==> config.mk <==
export PLATFORM = ihp-sg13g2
export DESIGN_NAME = hold_timer
export DESIGN_NICKNAME = d
export VERILOG_FILES = /design/src/rtl/nand4_stim_checker_hold_timer.sv
export SDC_FILE = /design/constraint.sdc
export NUM_CORES = 1
export LEC_CHECK = 0
export ABC_AREA = 0
export BUFFER_PORTS_ARGS = -buffer_cell sg13g2_buf_2
export CORE_AREA = 18 18 81 84
export CTS_CLUSTER_SIZE = 5
export DETAILED_ROUTE_END_ITERATION = 10
export DIE_AREA = 0 0 99 102
export PLACE_DENSITY = 0.44
export SYNTH_ARGS = -nofsm -noshare
export SYNTH_HDL_FRONTEND = slang
export SYNTH_SLANG_ARGS = --single-unit
==> constraint.sdc <==
create_clock -name i_clk -period 1.06 [get_ports i_clk]
set_input_delay 0.159 -clock i_clk [delete_from_list [all_inputs] [get_ports i_clk]]
set_output_delay 0.159 -clock i_clk [all_outputs]
set_load 0.01 [all_outputs]
==> src/rtl/nand4_stim_checker_hold_timer.sv <==
// Hold-window timer: counts 0..HOLD_CYCLES-1 while enabled and pulses expire on the last count.
module hold_timer #(
    parameter int CNT_W       = 8,
    parameter int HOLD_CYCLES = 4
) (
    input  logic i_clk,
    input  logic i_rst_n,
    input  logic i_clear,
    input  logic i_enable,
    output logic o_expire
);

    localparam logic [CNT_W-1:0] LAST_CNT = CNT_W'(HOLD_CYCLES - 1);

    logic [CNT_W-1:0] count_q;
    logic [CNT_W-1:0] count_d;

    assign o_expire = i_enable && (count_q == LAST_CNT);

    always_comb begin
        count_d = count_q;
        if (i_clear) begin
            count_d = '0;
        end else if (i_enable) begin
            count_d = o_expire ? '0 : count_q + CNT_W'(1);
        end
    end

    always_ff @(posedge i_clk or negedge i_rst_n) begin
        if (!i_rst_n) begin
            count_q <= '0;
        end else begin
            count_q <= count_d;
        end
    end

endmodule

---- Yosys cells after proc, flatten, opt, wreduce, memory -nomap -nowiden ----
Index checks and enable logic that the tools add are counted.
storage, ports and cells
  flip-flop bits (word level) ............. 8
  output and inout port bits .............. 1
  bits of input ports ..................... 4
  word-level logic and storage cells ...... 8
operators by class
  $add $sub $neg .......................... 1
  muxes and demuxes ....................... 3
  equal/unequal tests ..................... 1
  reductions and logical operators ........ 2
operator list
  kind                   count
  $mux W8                3
  $add A8 B1 Y8 const B  1
  $eq A8 B2 Y1 const B   1
  $reduce_bool A2 Y1     1
  $logic_and A1 B1 Y1    1

---- Depth between registers and ports, before layout ----
Gate-level depths: netlist of the first run.
  word-level depth ........................ 5
  mapped depth ............................ 4
  gate-level depth less buffers ........... 3

---- Worst setup path after synthesis of the first run ----
OpenSTA, ideal clock, no wires.
  path kind ............................... register to output
  start ................................... register count_q[2]
  end ..................................... output port o_expire
  data required time ...................... 901 ps
  buffers on the path ..................... 0
  arrival time ............................ 657 ps
  setup slack ............................. 244 ps
  stages on the path, launching flop included .. 4
  cells stage by stage .................... dfrbpq_1 or4_2 nor3_2 nor2b_1
on the way
  word-level cells in the longest chain between the ends .. 2
ends and longest elaborated chain
  element                 RTL line  source
  start, declared         15        logic [CNT_W-1:0] count_q;
  start signal, assigned  33        count_q <= count_d;
  $eq A8 B2 Y1            18        assign o_expire = i_enable && (count_q == LAST_CNT);
  $logic_and A1 B1 Y1     18
  end, declared           10        output logic o_expire
No other way between the ends.

---- Worst setup path after layout of the first run ----
  start ................................... register count_q[5]
  end ..................................... output port o_expire
The elaborated chain is that of the path after synthesis.

==> results of run 1 <==
==> area by class of cell <==
class,instances,area (um2),area share
Timing Repair Buffer,14,109,0.124
Clock buffer,3,27.2,0.0309
Inverter,1,5.44,0.00619
Multi-Input combinational cell,31,341,0.388
Sequential cell,8,397,0.452
==> routing by layer <==
layer | vias to the layer above | share of wire
Metal5 | - | 0
Metal1 | 184 | -
Metal3 | 4 | 0.44
Metal4 | 0 | 0.0095
Metal2 | 156 | 0.55
==> kinds of logic (layout without fill, tap and decap cells) <==
group	count (synthesis)	in the layout
AO/OA/AOI/OAI	7	7
XOR/XNOR	3	3
buffers and inverters	3	18
flip-flops	8	8
multiplexers	1	1
AND/OR/NAND/NOR	20	20
==> final timing paths <==
check / endpoint / slack [ns] / cells after the start / from
worst max register to register: count_q[2] / 0.10 / 7 / count_q[5]
min in group asynchronous: count_q[2] / 0.27 / 1 / i_rst_n
worst max-delay path: o_expire / 0.02 / 4 / count_q[5]
max in group asynchronous: count_q[7] / 0.77 / 1 / i_rst_n
worst min register to register: count_q[0] / 0.35 / 2 / count_q[0]
worst min-delay path: count_q[0] / 0.16 / 2 / i_clear
==> worst max-delay path, cell delays in order, from the launching register on <==
cell and delay [ns]:
dfrbpq_2 0.19, or4_2 0.25, nor3_2 0.08, nor2b_1 0.12, buf_2 0.09
==> power by group <==
group          total (mW)  switching [mW]  internal, mW
clock network       0.117          0.0609        0.0559
logic              0.0224          0.0125       0.00986
registers           0.420         0.00413         0.416
==> cell usage in the layout, fill, tap and decap left out, drive strengths merged <==
cell type,n
mux2,1
nor2b,2
nor3,2
nand3b,1
xor2,2
nor2,4
nand2,2
o21ai,4
nand4,2
xnor2,1
dfrbpq,8
or4,1
or3,4
inv,1
buf,17
a21oi,3
nand3,2
==> repair_timing <==
item | in CTS | in global routing
endpoints found under the setup margin | 1 | 2
setup buffers | 8 | 0
gates resized for setup | 3 | 0
hold endpoints to repair | 0 | 0
pin swaps | 2 | 3
==> summary.md, run 1 <==
| Metric | Value |
|---|---|
| Status | complete, no violations |
| Leak Pwr | 196 nW |
| YS warnings | 1 |
| Sequential share of the synthesized area | 0.516 |
| Syn avg cell area | 18.1 um2 |
| Hpwl dp | 808 um |
| Core Box Area | 4010 um2 |
| Die Span Y | 102 um |
| Leading area contributor after synthesis | dfrbpq_1 |
| Worst EP required | 0.90 ns |
| Area contributors post-synth | dfrbpq_1 (52%), or3_1 (5.0%), o21ai_1 (4.8%) |
| Metal3 WL | 509 um |
| Placed cell count | 47 |
| Power density over the cells | 635 nW/um2 |
| Final Hold Fails | 0 |
| Slew headroom | 0.922 |
| Setup TNS | 0 ns |
| Unrepaired setup endpoints after global routing | true |
| Worst-path clk slew | 0.05 ns |
| Die area | 10100 um2 |
| Antenna Violating Nets Remaining | 0 |
| GR Util Metal4 | 0 |
| Die Width | 99 um |
| Max rail drop VDD | 2.16 mV |
| XOR/XNOR Fraction of Synth Area | 0.0573 |
| Layout fillers | 293 |
| NumNets Final | 63 |
| Top-count cell post-synth | dfrbpq_1 |
| Largest family of logic cells by synthesized area | simple AND/OR/NAND/NOR gates |
| N_diodes | 0 |
| # hold bufs at CTS | 0 |
| Final setup fails | 0 |
| Largest net degree at the start of global routing | 9 |
| Drt pass-1 iters | 4 |
| Yosys reg bits | 8 |
| Final cycle utilization of the critical path | 0.981 |
| Largest Register | count_q |
| Maximum level of the CTS H-tree | 1 |
| Initial DRC Count | 9 |
| Synthesis-to-finish area growth | 15.8% |
| Well Taps | 0 |
| Compound-gate portion of the synthesized area | 0.0835 |
| Max-cap violations | 0 |
| HP Class | in -> reg |
| IO buf count | 4 |
| Largest regs | count_q (8) |
| Global routing usage on Metal2 | 0.0489 |
| CTS tree | done |
| Yosys cell types | 19 |
| GR peak layer | Metal2 |
| Clk root buf | buf_2 |
| Gr ovfl total | 0 |
| Slack of the critical path | 0.0206 ns |
| Number of cell rows | 17 |
| Total Wirelength | 1160 um |
| Startpoint Class | register |
| Simple-gate portion of the synthesized area | 0.284 |
| Max-fanout violation count | 0 |
| Kind of end point of the critical path | output pin |
| GRT Resource Usage Total | 0.0192 |
| First-pass GRT wire length | 2010 um |
| Minimum clock period | 1.04 ns |
| Metal3 Use GR | 0.0297 |
| WL Metal2 | 641 um |
| Mapped Area | 760 um2 |
| TritonCTS sink count | 8 |
| Initial core utilization | 0.190 |
| Max reg flops | 8 |
| Arrival @ worst endpoint | 0.88 ns |
| Final instance area | 880 um2 |
| Worst clock skew | 0.000616 ns |
| Vias per cell | 6.04 |
| CP Class | reg -> out |
| Drt drc | 0 |
| Clock buffer count from CTS | 3 |
| Post-Synthesis Cells | 42 |
| Placed Area | 797 um2 |
| I/O Pins | 5 |
| Synthesized Nets | 46 |
| Slew Limit Fails | 0 |
| Min Hold Slack | 0.161 ns |
| Clock Latency Late Sink | 0.15 ns |
| Share of cells above drive strength 1 | 0.246 |
| Finished Core Util | 0.219 |
| Slew @ Worst Pin | 0.196 ns |
| Max Buffers Root-to-Sink | 2 |
| Initial antenna violation count | 0 |
| Final Instance Count excl. Fillers | 57 |
| Synth cell count leaders | dfrbpq_1 (8), nor2_1 (4), o21ai_1 (4) |
| Drt wl/cell | 20.4 um |
| Post-synth top area share | 0.516 |
| Primary FF master, synth | dfrbpq_1 |
| Vias in the first global route | 328 |
| Tot Pwr | 559 uW |
| Fmax achieved | 0.962 GHz |
| Vias | 344 |
| Metal4 routed WL | 11 um |
| Proportion of synthesized area in mux cells | 0.0239 |
| DP Worst Slack | 0.128 ns |
| GPL Wtd Cong | 0.453 |
| Critical Path Fanout Max | 2 |
No activity file was read; power rests on OpenSTA's default activity.
==> run 2: changes to the inputs <==
--- a/constraint.sdc
+++ b/constraint.sdc
@@ -3,2 +3,2 @@
 set_output_delay 0.159 -clock i_clk [all_outputs]
-set_load 0.01 [all_outputs]
+set_load 0.005 [all_outputs]
==> run 2 against run 1 <==
  * Die area unchanged
  * Setup slack worse by 0.016 ns
  * Non-clock buffer count down 1
  * Worst hold slack worse by 0.0043 ns
  * First-iteration DRC count rose to 2.8 times the previous value
  * Combinational power about the same
  * Clock power up 5%
  * Power up 1.2%
  * Largest cell class unchanged
  * Largest power group unchanged
==> summary.md, run 2 (synthesis results as in run 1) <==
| Metric | Value |
|---|---|
| Arrival @ worst endpoint | 0.90 ns (+0.02 ns) |
| R2r endpoint | count_q[4] |
| First-pass GRT wire length | 1940 um (-3.6%) |
| Slack of the critical path | 0.00490 ns (-0.0157 ns) |
| Worst-path clk slew | 0.05 ns (about the same) |
| Largest regs | count_q (8) |
| Unrepaired setup endpoints after global routing | true |
| Max-cap violations | 0 (unchanged) |
| CP Cell Sequence | or4_2, nor3_2, nor2b_2, buf_2 |
| Drt pass-1 iters | 4 (unchanged) |
| # hold bufs at CTS | 0 (unchanged) |
| Max reg flops | 8 (unchanged) |
| Max rail drop VDD | 2.03 mV (-5.6%) |
| Antenna Violating Nets Remaining | 0 (unchanged) |
| Die Width | 99 um (unchanged) |
| Clk root buf | buf_2 |
| Critical Path Fanout Max | 2 (unchanged) |
| Worst EP required | 0.90 ns (about the same) |
| Delay-heaviest family, CP | simple AND/OR/NAND/NOR gates |
| Hpwl dp | 830 um (+2.7%) |
| Final cycle utilization of the critical path | 0.995 (+0.0148) |
| CTS tree | done |
| Initial core utilization | 0.190 (unchanged) |
| Max Buffers Root-to-Sink | 2 (unchanged) |
| End of the worst hold path | count_q[0] |
| Largest Register | count_q |
| Final setup fails | 0 (unchanged) |
| Slew headroom | 0.882 (-0.0403) |
| Kind of end point of the critical path | output pin |
| I/O Pins | 5 (unchanged) |
| Vias per cell | 5.89 (-2.4%) |
| DP Worst Slack | 0.0698 ns (-0.0578 ns) |
| NumNets Final | 62 (-1.6%) |
| HP Class | in -> reg |
| Maximum level of the CTS H-tree | 1 (unchanged) |
| Core Box Area | 4010 um2 (unchanged) |
| Commonest non-fill, non-tap cell in the layout | buf_1 |
| Clock buffer count from CTS | 3 (unchanged) |
| Vias | 330 (-4.1%) |
| GPL Wtd Cong | 0.458 (+0.97%) |
| IO buf count | 4 (unchanged) |
| Largest net degree at the start of global routing | 9 (unchanged) |
| TritonCTS sink count | 8 (unchanged) |
| Worst reg-to-reg path cell count | 4 (-3) |
| Well Taps | 0 (unchanged) |
| Initial DRC Count | 25 (+16) |
| Buf+Inv Stages, Crit Path | 1 (unchanged) |
| Drt wl/cell | 23.5 um (+15%) |
| CP Class | reg -> out |
| Vias in the first global route | 313 (-4.6%) |
| Status | complete, no violations |
| Delay of the slowest critical-path stage | 0.26 ns (about the same) |
| Layout fillers | 290 (-1.0%) |
| Gr ovfl total | 0 (unchanged) |
| Reg-to-Reg Start | count_q[1] |
| Slew Limit Fails | 0 (unchanged) |
| Tot Pwr | 566 uW (+1.2%) |
| Leak Pwr | 197 nW (+0.54%) |
| Fmax achieved | 0.948 GHz (-1.5%) |
| Min Hold Slack | 0.156 ns (-0.00432 ns) |
| Share of cells above drive strength 1 | 0.304 (+0.0580) |
| Number of cell rows | 17 (unchanged) |
| Synthesis-to-finish area growth | 16.5% |
| Drt drc | 0 (unchanged) |
| Total Wirelength | 1320 um (+13%) |
| Final Hold Fails | 0 (unchanged) |
| Initial antenna violation count | 0 (unchanged) |
| Final instance area | 885 um2 (+0.62%) |
| Die area | 10100 um2 (unchanged) |
| FF-to-FF setup slack | 0.08 ns (-0.02 ns) |
| Die Span Y | 102 um (unchanged) |
| Startpoint Class | register |
| Worst hold path depth | 2 (unchanged) |
| Hold Startpoint | i_clear |
| Minimum clock period | 1.06 ns (+0.0157 ns) |
| Clock Latency Late Sink | 0.16 ns (about the same) |
| GRT Resource Usage Total | 0.0191 (-0.000104) |
| Worst clock skew | 0.00271 ns (+0.00209 ns) |
| Power density over the cells | 639 nW/um2 (+0.62%) |
| Placed Area | 797 um2 (unchanged) |
| Slew @ Worst Pin | 0.297 ns (+0.101 ns) |
| N_diodes | 0 (unchanged) |
| Max-fanout violation count | 0 (unchanged) |
| Most frequent cells in the layout | buf_1 (8), buf_2 (7) |
| Slowest CP cell | or4_2 |
-- run 2: worst register-to-register path: stages (launching register included) --
cell and delay, ns:
dfrbpq_1 0.21, nand3_1 0.27, buf_4 0.17, or3_1 0.15, a21oi_1 0.07
-- run 2: layout make-up --
cell class	count	area, um2	share of cell area
sequential	8	399	0.451
multi-input combinational	31	345	0.389
inverter	1	5.44	0.00615
clock buffer	3	27.2	0.0307
timing repair buffer	13	109	0.123
-- run 2: routing by layer --
metal   global-route usage  routed length [um]
Metal5                   0                   0
Metal4                   0                  23
Metal3              0.0286                 510
Metal2              0.0498                 783
-- run 2: stage by stage --
step,util,cells,setup TNS (ns)
3_5_place_dp,0.199,46,0
4_1_cts,0.221,57,-0.0187
5_1_grt,0.221,56,-0.0498
6_report,0.221,56,0
2_1_floorplan,-,42,0
3_3_place_gp,0.199,46,0
-- run 2: worst max-delay path by stage --
stage | startpoint | endpoint | slack, ns | cells past startpoint
floorplan | count_q[2] | o_expire | 0.27 | 3
finish | count_q[6] | o_expire | 0.005 | 4
global route | count_q[6] | o_expire | -0.05 | 4
CTS | count_q[2] | o_expire | -0.02 | 4
detailed placement | i_enable | count_q[4] | 0.07 | 5
global placement | i_enable | count_q[5] | 0.09 | 5
-- run 2: power breakdown --
| group | internal, mW | switching, mW |
|---|---|---|
| clock network | 0.0560 | 0.0668 |
| registers | 0.416 | 0.00411 |
| logic | 0.0102 | 0.0124 |
-- run 2: timing repair --
item                                    in CTS  in global routing
gates resized for setup                      3                  2
setup buffers                                8                  0
pin swaps                                    2                  3
endpoints found under the setup margin       1                  2
endpoints found under the hold margin        0                  0
